===== src/rtl/spiker_writer.sv =====
// Output-layer spike accumulator: counts output-neuron spikes over N_STEPS timesteps,
// then scans the counters one neuron per cycle to report the most active neuron.
module spiker_writer #(
    parameter int N_OUT   = 10,
    parameter int N_STEPS = 25,
    parameter int CNT_W   = 8
) (
    input  logic                       clk_i,
    input  logic                       rst_i,
    input  logic                       start_i,
    input  logic                       spikes_valid_i,
    input  logic [N_OUT-1:0]           spikes_i,
    input  logic                       clear_i,
    output logic                       sample_o,
    output logic [N_OUT*CNT_W-1:0]     counts_o,
    output logic [$clog2(N_OUT)-1:0]   winner_o,
    output logic                       busy_o,
    output logic                       done_o,
    output logic                       irq_o,
    output logic                       overrun_o
);

    localparam int IDX_W  = $clog2(N_OUT);
    localparam int STEP_W = $clog2(N_STEPS + 1);

    localparam logic [1:0] S_IDLE   = 2'd0;
    localparam logic [1:0] S_ACCUM  = 2'd1;
    localparam logic [1:0] S_ARGMAX = 2'd2;
    localparam logic [1:0] S_DONE   = 2'd3;

    logic [1:0]        state_q, state_d;
    logic [CNT_W-1:0]  cnt_q [N_OUT];
    logic [CNT_W-1:0]  cnt_d [N_OUT];
    logic [STEP_W-1:0] step_q, step_d;
    logic [IDX_W-1:0]  scan_q, scan_d;
    logic [IDX_W-1:0]  best_idx_q, best_idx_d;
    logic [CNT_W-1:0]  best_val_q, best_val_d;
    logic [IDX_W-1:0]  winner_q, winner_d;
    logic              sample_q, sample_d;
    logic              busy_q, busy_d;
    logic              done_q, done_d;
    logic              irq_q, irq_d;
    logic              overrun_q, overrun_d;
    logic              launch_s;
    logic              in_busy_s;
    logic              better_s;
    logic [CNT_W-1:0]  scan_val_s;

    function automatic logic [CNT_W-1:0] sat_inc(input logic [CNT_W-1:0] v, input logic en);
        if (en && (v != {CNT_W{1'b1}})) begin
            return v + CNT_W'(1);
        end else begin
            return v;
        end
    endfunction

    assign in_busy_s = (state_q == S_ACCUM) || (state_q == S_ARGMAX);
    assign launch_s  = start_i && ((state_q == S_IDLE) || (state_q == S_DONE));

    // Next-state logic: a launch from IDLE/DONE overrides everything else.
    always_comb begin
        state_d    = state_q;
        cnt_d      = cnt_q;
        step_d     = step_q;
        scan_d     = scan_q;
        best_idx_d = best_idx_q;
        best_val_d = best_val_q;
        winner_d   = winner_q;
        done_d     = done_q;
        sample_d   = 1'b0;
        irq_d      = 1'b0;
        scan_val_s = cnt_q[scan_q];
        better_s   = (scan_q == IDX_W'(0)) || (scan_val_s > best_val_q);

        if (clear_i) begin
            overrun_d = 1'b0;
        end else if (start_i && in_busy_s) begin
            overrun_d = 1'b1;
        end else begin
            overrun_d = overrun_q;
        end

        if (launch_s) begin
            state_d  = S_ACCUM;
            step_d   = STEP_W'(0);
            scan_d   = IDX_W'(0);
            winner_d = IDX_W'(0);
            done_d   = 1'b0;
            for (int i = 0; i < N_OUT; i++) begin
                cnt_d[i] = CNT_W'(0);
            end
        end else begin
            case (state_q)
                S_IDLE: begin
                    state_d = S_IDLE;
                end
                S_ACCUM: begin
                    if (spikes_valid_i) begin
                        for (int i = 0; i < N_OUT; i++) begin
                            cnt_d[i] = sat_inc(cnt_q[i], spikes_i[i]);
                        end
                        if (step_q == STEP_W'(N_STEPS - 1)) begin
                            state_d = S_ARGMAX;
                            scan_d  = IDX_W'(0);
                        end else begin
                            step_d   = step_q + STEP_W'(1);
                            sample_d = 1'b1;
                        end
                    end else begin
                        state_d = S_ACCUM;
                    end
                end
                S_ARGMAX: begin
                    // Strictly-greater update keeps ties on the lowest index.
                    if (better_s) begin
                        best_idx_d = scan_q;
                        best_val_d = scan_val_s;
                    end else begin
                        best_idx_d = best_idx_q;
                    end
                    if (scan_q == IDX_W'(N_OUT - 1)) begin
                        state_d  = S_DONE;
                        winner_d = better_s ? scan_q : best_idx_q;
                        done_d   = 1'b1;
                        irq_d    = 1'b1;
                        scan_d   = IDX_W'(0);
                    end else begin
                        scan_d = scan_q + IDX_W'(1);
                    end
                end
                S_DONE: begin
                    if (clear_i) begin
                        state_d = S_IDLE;
                        done_d  = 1'b0;
                    end else begin
                        state_d = S_DONE;
                    end
                end
                default: begin
                    state_d = S_IDLE;
                    done_d  = 1'b0;
                end
            endcase
        end

        busy_d = (state_d == S_ACCUM) || (state_d == S_ARGMAX);
    end

    // State and output registers with synchronous reset.
    always_ff @(posedge clk_i) begin
        if (rst_i) begin
            state_q    <= S_IDLE;
            step_q     <= STEP_W'(0);
            scan_q     <= IDX_W'(0);
            best_idx_q <= IDX_W'(0);
            best_val_q <= CNT_W'(0);
            winner_q   <= IDX_W'(0);
            sample_q   <= 1'b0;
            busy_q     <= 1'b0;
            done_q     <= 1'b0;
            irq_q      <= 1'b0;
            overrun_q  <= 1'b0;
            for (int i = 0; i < N_OUT; i++) begin
                cnt_q[i] <= CNT_W'(0);
            end
        end else begin
            state_q    <= state_d;
            step_q     <= step_d;
            scan_q     <= scan_d;
            best_idx_q <= best_idx_d;
            best_val_q <= best_val_d;
            winner_q   <= winner_d;
            sample_q   <= sample_d;
            busy_q     <= busy_d;
            done_q     <= done_d;
            irq_q      <= irq_d;
            overrun_q  <= overrun_d;
            for (int i = 0; i < N_OUT; i++) begin
                cnt_q[i] <= cnt_d[i];
            end
        end
    end

    // Pack the counter registers onto the flat output bus.
    always_comb begin
        counts_o = '0;
        for (int i = 0; i < N_OUT; i++) begin
            counts_o[i*CNT_W +: CNT_W] = cnt_q[i];
        end
    end

    assign sample_o  = sample_q;
    assign winner_o  = winner_q;
    assign busy_o    = busy_q;
    assign done_o    = done_q;
    assign irq_o     = irq_q;
    assign overrun_o = overrun_q;

endmodule

===== config.mk =====
export PLATFORM = asap7
export DESIGN_NAME = spiker_writer
export DESIGN_NICKNAME = d
export VERILOG_FILES = /design/src/rtl/spiker_writer.sv
export SDC_FILE = /design/constraint.sdc
export NUM_CORES = 1
export LEC_CHECK = 0
export BUFFER_PORTS_ARGS = -buffer_cell BUFx4_ASAP7_75t_R
export CAP_MARGIN = 40
export CORE_UTILIZATION = 45
export CORNER = BC
export CTS_CLUSTER_SIZE = 12
export DETAILED_ROUTE_END_ITERATION = 8
export PLACE_DENSITY = 0.74
export RECOVER_POWER = 100
export REMOVE_ABC_BUFFERS = 1
export SYNTH_ARGS = -nofsm -noshare
export SYNTH_HDL_FRONTEND = slang
export SYNTH_SLANG_ARGS = --single-unit

===== constraint.sdc =====
# times in ps, capacitances in fF
create_clock -name clk_i -period 350 [get_ports clk_i]
set_input_delay 87.5 -clock clk_i [delete_from_list [all_inputs] [get_ports clk_i]]
set_output_delay 87.5 -clock clk_i [all_outputs]
set_load 3 [all_outputs]

# Word-level counts from Yosys, hierarchy flattened
# Cells that the tools add are included.
# word_totals
elab_cells,121
rom_bits,0
regBits,112
ramBits,0
latchBits,0
in_bits,15
out_inout_bits,89
n_memories,0
# op_classes
shift,0
div,0
bitwise_logic,6
add_sub_neg,12
mux,19
magnitude_cmp,2
eq_ne,21
multipliers,0
n_reduce_logical,40
# ops
operator,n
$add 8x1->8 const B,10
$ne 8x8->1 const B,10
$reduce_and 3->1,14
$bmux 8 s4,1
$mux 4,4
$mux 8,2
$logic_and 1x1->1,12
$mux 2,5
$gt 8x8->1,1
$pmux 2 s4,1
$pmux 4 s2,1
$eq 2x2->1 const B,3
$add 5x1->5 const B,1
$eq 5x5->1 const B,1
$ge 5x5->1 const B,1
$not 1->1,5
$not 4->5,1
$add 4x1->4 const B,1
$eq 2x1->1 const B,2
$eq 4x4->1 const B,1
$logic_not 4->1,1
$logic_or 1x1->1,4
$mux 1,4
$ne 2x1->1 const B,2
8 further kinds,12

# Depth between registers and ports, before layout
# Gate-level depths: netlist of the first run.
# depth
depth_word,7
ltp_mapped,13
ltp_nobuf,10

# Least setup slack after synthesis of the first run
# OpenSTA, ideal clock, no wires.
# synth_timing
path_type,register -> register
from,register scan_q[0]
to,register best_val_q[6]
synth_period_minus_slack_ps,299.6
path_buffers,3
arrival_time_ps,284.4
setup_time_ps,15.2
slack_ps,50.4
path_stages_with_launch,14
t_required_ps,334.8
cell_sequence,DFFHQNx1 > BUFx6f > BUFx6f > AND2x2 > AO21x1 > AOI22x1 > AO32x1 > XNOR2x2 > OR4x1 > OR3x1 > AO21x2 > BUFx6f > NAND2x1 > OA211x2
# synth_via
elab_chain_len,7
elab_cells_between_ends,8
cone_classes,order compare: 1; mux: 3; bitwise: 1; reduce/logical: 3
# synth_rtl
element,line,source
from (decl),35,"logic [IDX_W-1:0] scan_q, scan_d;"
from (signal assigned),169,scan_q <= scan_d;
$not 4->5 (not written as such),72,scan_val_s = cnt_q[scan_q];
$bmux 8 s4,72,
$mux 8 (not written as such) (2 in a row),72,
$gt 8x8->1,73,better_s = (scan_q == IDX_W'(0)) || (scan_val_s > best_val_q);
$logic_or 1x1->1,73,
$reduce_and 3->1 (no source line),n/a,
to (signal assigned),171,best_val_q <= best_val_d;
to (decl),37,"logic [CNT_W-1:0] best_val_q, best_val_d;"
# Several ways; a longest one is shown, not always the timed one. The select of a mux whose other input is x is not followed.
# A chain may end at the register's enable or synchronous reset.

# Final worst setup path of the first run
# layout_timing
from,register scan_q[0]
to,register best_val_q[1]
# The elaborated chain is that of the path after synthesis.

==> impl_summary.txt, run 1 <==
----------------------------------------------------
[Outcome]
  Outcome ... complete, no violations

[Finish]
  Area delta synth->final ... 14.3%
  Nets@finish ... approximately 870
  Share of post-route cells with drive strength above 1 ... around a third
  Cell area after layout ... roughly 100 um2
  Filler cells ... about 1.1k
  Area of combinational cells with multiple inputs ... approximately 50 um2
  Number of diodes added for antenna fixing ... 0
  Register cell area after layout ... 32.7 um2

[Placed design]
  Routability congestion estimate from global placement ... around 0.56
  Post-placement setup slack ... about 21 ps
  DPL Wire Length ... ~1400 um
  Number of input and output port buffers inserted ... 103
  DP Area ... between 100 and 150 um2

[Detailed routing]
  Residual DRC count ... 0
  Number of antenna-violating nets in the routed design ... 0
  Initial drt markers ... approximately 200
  Routed length per placed instance ... approximately 1.9 um
  Detailed-routing iteration count for the pre-antenna-repair pass ... 4
  Number of vias after detailed routing ... ~6.6k
  Aggregate routed wire length ... roughly 1800 um
  Average vias per placed instance ... around 7

[Worst hold path]
  Worst min-delay path category ... reg -> reg

[STA]
  Final setup viols ... 0
  Least-Margin Pin Slew ... 117 ps
  Highest achievable clock rate ... between 2 and 3 GHz
  Share of the clock period used by the worst path ... between 90% and 100%
  Max Clock Skew ... roughly 3.7 ps
  Max-slew violation count ... 0
  Unrepaired setup endpoints after global routing ... no
  Post-route setup slack ... between 10 and 15 ps
  Final Hold Vio Count ... 0
  Slew HR ... a little under two thirds
  Post-route minimum period ... 335 ps

[Yosys]
  Dominant combinational cell family by area after synthesis ... simple AND/OR/NAND/NOR gates
  Share of Yosys cell area claimed by the top area cell type ... between 30% and 40%
  Simple-gate share of the synthesized area ... 32.1%
  Mean cell area of the mapped netlist ... around 0.12 um2
  Sequential share of the synthesized area ... about 36%
  Flops & latches, synth ... between 100 and 150
  Unique cell type count in the Yosys netlist ... 40
  Xor/xnor cell area share of the yosys netlist ... under 10%
  Share of flip-flops with an asynchronous set or reset after synthesis ... 0%
  Largest area contributor in the synthesized netlist ... DFFHQNx1
  Adder and majority gate portion of the synthesized area ... less than 1%
  Main flop type after synthesis ... DFFHQNx1
  Synthesized-area fraction occupied by ao, oa, aoi and oai cells ... slightly below 20%
  Cells after synthesis ... ~760
  Area of the mapped netlist ... 90.5 um2
  Yosys warning count ... 1
  Dominant cells by area after synthesis ... DFFHQNx1 36%, NAND2x1 7.2%, AND3x1 6.6%

[Power]
  Maximum resistive drop on vdd ... roughly 2100 uV
  LEAKAGE ... a little over 0.07 uW
  Total power density per cell area ... 7600 nW/um2

[Clocking]
  Clock tree from TritonCTS ... built
  Number of buffers inserted by post-CTS setup repair ... 0
  Clk sinks ... approximately 110
  Cts-stage hold buffer count ... 0
  Worst-Skew Late Latency ... approximately 50 ps
  CTS max path bufs ... 2
  Post-CTS clock slew at the launch and capture registers of the worst setup and hold paths ... approximately 23 ps
  Cts bufs inserted ... 9
  Clock root buffer ... BUFx4
  CTS H-Tree Depth ... 3
  Number of gates resized after CTS ... 0

[Setup path]
  Critical path launch point type ... flop
  Crit end category ... flop
  Worst-path cell chain ... BUFx6f, AND2x2, AO21x1, AOI22x1, AO32x1, XNOR2x2, OR4x1, OR3x1, AO21x2, NAND2x1, OA211x2
  Slack of the worst reg-to-reg path ... 15 ps
  WP buf/inv ... 1
  Crit path largest cell delay ... 52 ps
  Setup Crit Path Kind ... reg -> reg
  Worst path arrival time ... 377 ps
  Highest fanout seen on the critical path ... 33
  Slowest CP cell ... DFFHQNx1
  Worst path required time ... approximately 400 ps
  Crit path max-delay family ... compound AO/OA/AOI/OAI gates

[Global routing]
  Combined global-route utilization of all metal layers ... under 10%
  Global-route wire length before repair ... just under 3000 um
  Number of global-route vias before repair ... ~5.9k
  Global-route congestion overflow total ... 0
  Pin count of the biggest net entering global routing ... 38

[Die]
  Die area ... approximately 260 um2
  Total number of placement rows ... 52
  Area of the core ... ~200 um2
  Die span in y ... between 15 and 20 um
  Initial standard-cell utilization of the core ... around 46%
  IO Pins ... 104
  Die width ... 16.2 um

[Job]
  Max_cap viols ... 0

----------------------------------------------------
worst reg2reg max path, delay by kind of cell, from the launching register on:
| family | cells | stage delay [ps] |
|---|---|---|
| flops | 1 | 52 |
| simple gates | 4 | 96 |
| compound gates | 5 | 123 |
| buf+inv | 1 | 26 |
| xor+xnor | 1 | 30 |
through the flow:
stage          setup TNS, ps  instances  total power [uW]  hold WS (ps)  util [%]
3_5_place_dp               0        945               550          45.5      51.4
2_1_floorplan           -872        732               532          43.7         -
3_3_place_gp               0        945               550          45.4      51.4
4_1_cts                    0        958               790          46.0      52.2
5_1_grt                    0        958               803          47.3      52.1
6_report                   0        958               786          45.6      52.1
synthesized netlist by cell type (2+ instances only):
cell type,count
INVx1,113
AO221x1,5
OR5x1,5
AO31x2,3
OR3x1,48
DFFHQNx1,112
OA211x2,22
AOI22x1,5
AO21x1,65
OAI21x1,11
XOR2x2,3
OAI22x1,2
AO22x1,8
OR2x2,28
XNOR2x2,18
BUFx6f,6
NOR2x1,30
OR4x1,13
OA21x2,20
BUFx3,2
OA31x2,3
AO32x1,4
AND2x2,55
NAND2x1,75
AOI21x1,5
BUFx2,17
AND3x1,68
registers in the layout (all words and copies together), names as in the netlist, 2 cells and up:
signal      cells
counts_o       80
best_val_q      8
step_q          5
best_idx_q      4
scan_q          4
winner_o        4
state_q         2
report_power, final:
part / total [uW] / internal, uW / switching [uW]
Sequential: 485 / 482 / 2.96
Clock: 258 / 108 / 150
Combinational: 43.6 / 17.3 / 26.3
metal layers:
metal  vias to the layer above  wire [um]  GRT usage (%)
M6                           0          0              0
M4                          65        177           2.39
M2                        3431        763           20.7
M5                           0         53           2.45
M3                         373        828           15.7
M1                        2708          -              -
M7                           -          0              0
path summary, 6_finish.rpt:
path / to / cells past startpoint / from
setup / recovery: best_val_q[1] / 11 / scan_q[0]
hold / removal: winner_o[2] / 2 / best_idx_q[2]
setup reg to reg: best_val_q[1] / 11 / scan_q[0]
hold reg to reg: winner_o[2] / 2 / best_idx_q[2]
cell usage in the layout (no fill, tap or decap), drive strengths merged, types with 2 or more instances in the layout:
cell type / instances
NAND2: 75
OAI22: 2
AO31: 3
AND3: 68
AOI22: 5
OA31: 3
AO22: 8
AND2: 56
AO221: 5
OA21: 20
DFFHQN: 112
AO21: 66
OA211: 22
BUF: 122
XNOR2: 19
OR2: 28
OR4: 13
INV: 114
NOR2: 30
OR3: 48
XOR2: 3
OR5: 5
AOI21: 5
AO32: 4
OAI21: 11
logic make-up (layout without fill, tap and decap cells):
group | after synthesis | count (layout)
xor gates and xnor gates | 22 | 22
AOI/OAI and AO/OA | 157 | 157
DFF | 112 | 112
and+or+nand+nor | 326 | 326
buffers and inverters | 141 | 236
adders and majority gates | 1 | 1
layout make-up:
type	instances	share of cell area [%]
clock buffer	13	1.48
inverter	114	4.86
multi-input combinational	506	48.5
tap	104	2.93
timing repair buffer	109	10.7
sequential	112	31.6
No activity file was read; power rests on OpenSTA's default activity.
==> inputs of run 2 (changes only) <==
--- a/config.mk
+++ b/config.mk
@@ -11,9 +11,10 @@
 export CORNER = BC
 export CTS_CLUSTER_SIZE = 12
 export DETAILED_ROUTE_END_ITERATION = 8
-export PLACE_DENSITY = 0.74
+export PLACE_DENSITY_LB_ADDON = 0.08
 export RECOVER_POWER = 100
 export REMOVE_ABC_BUFFERS = 1
+export SLEW_MARGIN = 20
 export SYNTH_ARGS = -nofsm -noshare
 export SYNTH_HDL_FRONTEND = slang
 export SYNTH_SLANG_ARGS = --single-unit
==> impl_summary.txt, run 2 (same netlist as run 1, synthesis figures left out) <==
----------------------------------------------------
[Setup path]
  Crit end category ... flop
  Highest fanout seen on the critical path ... 37 (+12%)
  Critical path launch point type ... flop
  Worst path required time ... 392 ps (about the same)
  Slack of the worst reg-to-reg path ... 11 ps (-4 ps)
  Setup Crit Path Kind ... reg -> reg
  Endpoint of the most critical register-to-register path ... best_idx_q[3]
  Number of cells on the worst reg-to-reg path ... 11 (unchanged)
  Worst flop-to-flop path startpoint ... scan_q[0]
  Worst path arrival time ... 381 ps (+3 ps)

[Finish]
  Nets@finish ... 870 (+0.35%)
  Share of post-route cells with drive strength above 1 ... 33.3% (+0.35 points)
  Filler cells ... 1069 (-1.7%)
  Area delta synth->final ... 14.9%
  Register cell area after layout ... 32.7 um2 (unchanged)
  Top library cells by usage in the layout, fill and taps aside ... 113 x INVx1, 112 x DFFHQNx1, 112 x BUFx4
  Area of combinational cells with multiple inputs ... 50.2 um2 (+0.17%)
  Number of diodes added for antenna fixing ... 0 (unchanged)
  Cell area after layout ... 104 um2 (+0.54%)
  Commonest non-fill, non-tap cell in the layout ... INVx1
  Count of non-filler cells in the finished layout ... 964 (+0.63%)
  Flip-flop count of the largest register after layout ... 80 (unchanged)

[Die]
  Area of the core ... 199 um2 (unchanged)
  Die span in y ... 16.2 um (unchanged)
  Die width ... 16.2 um (unchanged)
  Die area ... 262 um2 (unchanged)
  Total number of placement rows ... 52 (unchanged)
  Initial standard-cell utilization of the core ... 45.6% (unchanged)
  IO Pins ... 104 (unchanged)

[Global routing]
  Global-route congestion overflow total ... 0 (unchanged)
  Combined global-route utilization of all metal layers ... 8.83% (+0.41 points)
  Pin count of the biggest net entering global routing ... 38 (unchanged)
  Global-route wire length before repair ... 3060 um (+6.0%)
  Number of global-route vias before repair ... 6311 (+6.7%)

[Job]
  Max_cap viols ... 0 (unchanged)

[Detailed routing]
  Number of vias after detailed routing ... 6706 (+2.0%)
  Aggregate routed wire length ... 1950 um (+6.9%)
  Average vias per placed instance ... 6.96 (+1.3%)
  Initial drt markers ... 174 (-11%)
  Routed length per placed instance ... 2.02 um (+6.2%)
  Number of antenna-violating nets in the routed design ... 0 (unchanged)
  Detailed-routing iteration count for the pre-antenna-repair pass ... 4 (unchanged)
  Residual DRC count ... 0 (unchanged)

[Clocking]
  Worst-Skew Late Latency ... 51 ps (about the same)
  Number of gates resized after CTS ... 0 (unchanged)
  Cts bufs inserted ... 9 (unchanged)
  Clock root buffer ... BUFx4
  Number of buffers inserted by post-CTS setup repair ... 0 (unchanged)
  Clk sinks ... 112 (unchanged)
  CTS max path bufs ... 2 (unchanged)
  Clock tree from TritonCTS ... built
  Post-CTS clock slew at the launch and capture registers of the worst setup and hold paths ... 24 ps (about the same)
  Cts-stage hold buffer count ... 0 (unchanged)
  CTS H-Tree Depth ... 3 (unchanged)

[STA]
  Highest achievable clock rate ... 2.95 GHz (-1.1%)
  Share of the clock period used by the worst path ... 96.8% (+1.0 points)
  Max-slew violation count ... 0 (unchanged)
  Final setup viols ... 0 (unchanged)
  Sum of negative setup slack ... 0 ps (unchanged)
  Max Clock Skew ... 3.95 ps (+0.258 ps)
  Post-route minimum period ... 339 ps (+3.64 ps)
  Post-route setup slack ... 11.3 ps (-3.64 ps)
  Final Hold Vio Count ... 0 (unchanged)
  Slew HR ... 65.2% (+1.6 points)
  Least-Margin Pin Slew ... 111 ps (-5.15 ps)

[Placed design]
  DPL Wire Length ... 1480 um (+6.7%)
  DP Area ... 102 um2 (unchanged)
  Post-placement setup slack ... 8.84 ps (-12.4 ps)
  Routability congestion estimate from global placement ... 0.556 (about the same)
  Cell total after placement ... 947 (+0.21%)
  Number of input and output port buffers inserted ... 103 (unchanged)

[Worst hold path]
  Worst min-delay path category ... reg -> reg
  Terminating pin of the worst hold path ... winner_o[2]
  Critical hold path startpoint ... best_idx_q[2]
  WHS Path Cells ... 2 (unchanged)

[Outcome]
  Outcome ... complete, no violations

[Power]
  Total chip power ... 818 uW (+4.1%)
  Maximum resistive drop on vdd ... 2510 uV (+21%)
  Total power density per cell area ... 7870 nW/um2 (+3.5%)
  LEAKAGE ... 0.0730 uW (+0.59%)

----------------------------------------------------
run 2: cell types whose count changed in the layout (fill, tap and decap cells not counted), sizes merged:
cell | before | now
INV | 114 | 117
BUF | 122 | 124
AO21 | 66 | 67
run 2: routing by layer:
metal  vias to the layer above  global-route usage, %  wire [um]
M1                        2719                      -          -
M2                        3601                   20.7        828
M5                           0                   2.22         53
M3                         324                   17.7        930
M6                           0                      0          0
M4                          62                   2.30        137
M7                           -                      0          0
run 2: power by group:
part	internal (uW)	switching, uW
clock network	123	166
registers	482	2.93
logic	17.3	26.5
total	622	196
run 2: metrics by stage:
| stage | hold WS [ps] | utilization, % |
|---|---|---|
| final | 45.0 | 52.3 |
| after global routing | 47.4 | 52.3 |
| after CTS | 45.3 | 52.4 |
| after detailed placement | 44.8 | 51.4 |
| after global placement | 44.9 | 51.4 |
| after floorplan | 43.7 | - |
run 2: critical path, cell delays in order, from the launching register on:
cell      delay (ps)
DFFHQNx1          42
BUFx3             30
INVx4             30
AO21x1            27
AOI22x1           10
AO32x1            30
XNOR2x2           29
OR4x1             24
OR3x1             27
AO21x2            39
NAND2x1           13
OA211x2           20
run 2: cell type report:
cell class / count / area share, %
timing repair buffer: 111 / 10.7
clock inverter: 3 / 0.238
sequential: 112 / 31.4
tap: 104 / 2.92
clock buffer: 13 / 1.60
multi-input combinational: 507 / 48.3
inverter: 114 / 4.84
run 2: how the worst max path moves through the flow:
stage | startpoint | to | slack, ps
global placement | scan_q[0] | best_idx_q[2] | 14
detailed placement | scan_q[0] | best_idx_q[2] | 9
floorplan | scan_q[0] | best_idx_q[2] | -64
global route | scan_q[0] | best_val_q[7] | -0.8
CTS | scan_q[0] | best_idx_q[3] | 9
finish | scan_q[0] | best_idx_q[3] | 11
==> inputs of run 3 (changes only) <==
--- a/config.mk
+++ b/config.mk
@@ -13,7 +13,6 @@
 export DETAILED_ROUTE_END_ITERATION = 8
 export PLACE_DENSITY_LB_ADDON = 0.08
 export RECOVER_POWER = 100
-export REMOVE_ABC_BUFFERS = 1
 export SLEW_MARGIN = 20
 export SYNTH_ARGS = -nofsm -noshare
 export SYNTH_HDL_FRONTEND = slang
==> impl_summary.txt, run 3 (same netlist as run 1, synthesis figures left out) <==
----------------------------------------------------
[Outcome]
  Outcome ... complete, no violations

[STA]
  Final setup viols ... 0 (unchanged)
  Slew HR ... 29.2% (-36 points)
  Sum of negative setup slack ... 0 ps (unchanged)
  Max Clock Skew ... 4.59 ps (+0.632 ps)
  Final Hold Vio Count ... 0 (unchanged)
  Unrepaired setup endpoints after global routing ... no
  Least-Margin Pin Slew ... 226 ps (+115 ps)
  Post-route minimum period ... 329 ps (-9.61 ps)
  Highest achievable clock rate ... 3.04 GHz (+2.9%)
  Max-slew violation count ... 0 (unchanged)
  Share of the clock period used by the worst path ... 94.0% (-2.7 points)

[Setup path]
  Critical path launch point type ... flop
  Worst path required time ... 393 ps (about the same)
  Setup Crit Path Kind ... reg -> reg
  Worst flop-to-flop path startpoint ... scan_q[0]
  Number of cells on the worst reg-to-reg path ... 11 (unchanged)
  Endpoint of the most critical register-to-register path ... best_val_q[7]
  Capturing element of the worst setup path ... best_val_q[7]
  Worst path arrival time ... 372 ps (-9 ps)
  Crit end category ... flop
  Critical Path Start ... scan_q[0]
  Slack of the worst reg-to-reg path ... 21 ps (+10 ps)
  Highest fanout seen on the critical path ... 37 (unchanged)

[Power]
  Maximum resistive drop on vdd ... 2340 uV (-6.6%)
  Sequential power share ... 62.6% (+3.3 points)
  Switching Share ... 24.3% (+0.38 points)
  Net load switching power ... 189 uW (-3.8%)
  Proportion of power drawn by combinational gates ... 5.7% (+0.3 points)
  Total power density per cell area ... 7470 nW/um2 (-5.1%)
  Fraction of power consumed by the clock network ... 31.7% (-3.7 points)
  LEAKAGE ... 0.0730 uW (about the same)
  Internal power ... 586 uW (-5.8%)

[Clocking]
  Clock tree from TritonCTS ... built
  Clk sinks ... 112 (unchanged)
  Clock root buffer ... BUFx4
  Cts bufs inserted ... 9 (unchanged)
  CTS H-Tree Depth ... 3 (unchanged)
  Worst-Skew Late Latency ... 52 ps (about the same)
  Number of gates resized after CTS ... 0 (unchanged)
  CTS max path bufs ... 2 (unchanged)
  Post-CTS clock slew at the launch and capture registers of the worst setup and hold paths ... 22 ps (-2 ps)

[Die]
  Area of the core ... 199 um2 (unchanged)
  Total number of placement rows ... 52 (unchanged)
  Die area ... 262 um2 (unchanged)
  IO Pins ... 104 (unchanged)
  Die span in y ... 16.2 um (unchanged)
  Die width ... 16.2 um (unchanged)
  Initial standard-cell utilization of the core ... 45.6% (unchanged)

[Detailed routing]
  Routed length per placed instance ... 2.08 um (+3.0%)
  Detailed-routing iteration count for the pre-antenna-repair pass ... 4 (unchanged)
  Residual DRC count ... 0 (unchanged)
  Aggregate routed wire length ... 2010 um (+3.0%)
  Average vias per placed instance ... 6.97 (+0.22%)
  Number of vias after detailed routing ... 6721 (+0.22%)
  Number of antenna-violating nets in the routed design ... 0 (unchanged)
  Initial drt markers ... 180 (+3.4%)

[Global routing]
  Number of global-route vias before repair ... 6398 (+1.4%)
  Global-route wire length before repair ... 3150 um (+3.0%)
  Global-route congestion overflow total ... 0 (unchanged)
  Pin count of the biggest net entering global routing ... 41 (+7.9%)
  Combined global-route utilization of all metal layers ... 9.24% (+0.40 points)

[Finish]
  Nets@finish ... 871 (+0.11%)
  Share of the core filled with cells in the final layout ... 52.2% (-0.12 points)
  Flip-flop count of the largest register after layout ... 80 (unchanged)
  Share of post-route cells with drive strength above 1 ... 33.3% (unchanged)
  Number of diodes added for antenna fixing ... 0 (unchanged)
  Commonest non-fill, non-tap cell in the layout ... INVx1
  Top library cells by usage in the layout, fill and taps aside ... 113 x INVx1, 112 x DFFHQNx1, 112 x BUFx4
  Cell area after layout ... 104 um2 (-0.23%)
  Area delta synth->final ... 14.6%

[Placed design]
  DPL Wire Length ... 1540 um (+4.1%)
  Number of input and output port buffers inserted ... 103 (unchanged)
  Routability congestion estimate from global placement ... 0.581 (+4.4%)
  DP Area ... 102 um2 (+0.31%)

[Job]
  Max_cap viols ... 0 (unchanged)

[Yosys]
  Synthesized net count ... 774

[Worst hold path]
  Worst min-delay path category ... reg -> reg

----------------------------------------------------
==> run 3: routing by layer <==
metal / wire length, um / track usage [%]
M5: 67 / 2.50
M7: 0 / 0
M6: 0 / 0
M3: 974 / 18.8
M2: 833 / 21.2
M4: 132 / 2.41
==> run 3: metrics by stage <==
stage	total power [uW]	std cells	hold slack, ps	setup WS, ps
2_1_floorplan	536	759	43.7	50.4
3_3_place_gp	551	948	44.4	18.5
3_5_place_dp	551	948	45.6	15.1
4_1_cts	778	963	46.2	16.7
5_1_grt	792	964	47.7	8.25
6_report	775	964	45.9	20.9
==> run 3: layout make-up <==
cell class	instances	area, um2
inverter	114	5.03
clock inverter	2	0.175
sequential	112	32.7
fill	1070	94.9
clock buffer	13	1.30
tap	104	3.03
timing repair buffer	112	11.3
multi-input combinational	507	50.2
==> run 3: how the worst min path moves through the flow <==
stage | from | to | depth (start not counted)
after CTS | winner_o[0] | winner_o[0] | 2
after detailed placement | winner_o[0] | winner_o[0] | 2
after global placement | best_idx_q[2] | winner_o[2] | 2
final | winner_o[0] | winner_o[0] | 2
after global routing | winner_o[0] | winner_o[0] | 2
after floorplan | best_idx_q[2] | winner_o[2] | 2
==> run 3: what timing repair did <==
| action | CTS | global route |
|---|---|---|
| hold buffers | 0 | 0 |
| setup buffers | 0 | 0 |
| setup endpoints to repair | 0 | 2 |
| hold endpoints to repair | 0 | 0 |
==> run 3: worst max-delay path, cell delays in order (launching register included) <==
cell      delay (ps)
DFFHQNx1          52
BUFx6f            23
INVx4             22
AO21x1            25
AOI22x1           11
AO32x1            31
XNOR2x2           30
OR4x1             23
OR3x1             27
AO21x2            38
NAND2x1           13
OA211x2           21
==> run 3: power groups by stage <==
stage               Sequential (uW)  Clock [uW]  Combinational (uW)
finish                          485         246                44.0
global route                    485         261                46.1
CTS                             485         248                46.0
detailed placement              505           0                45.8
global placement                505           0                45.8
floorplan                       504           0                31.5
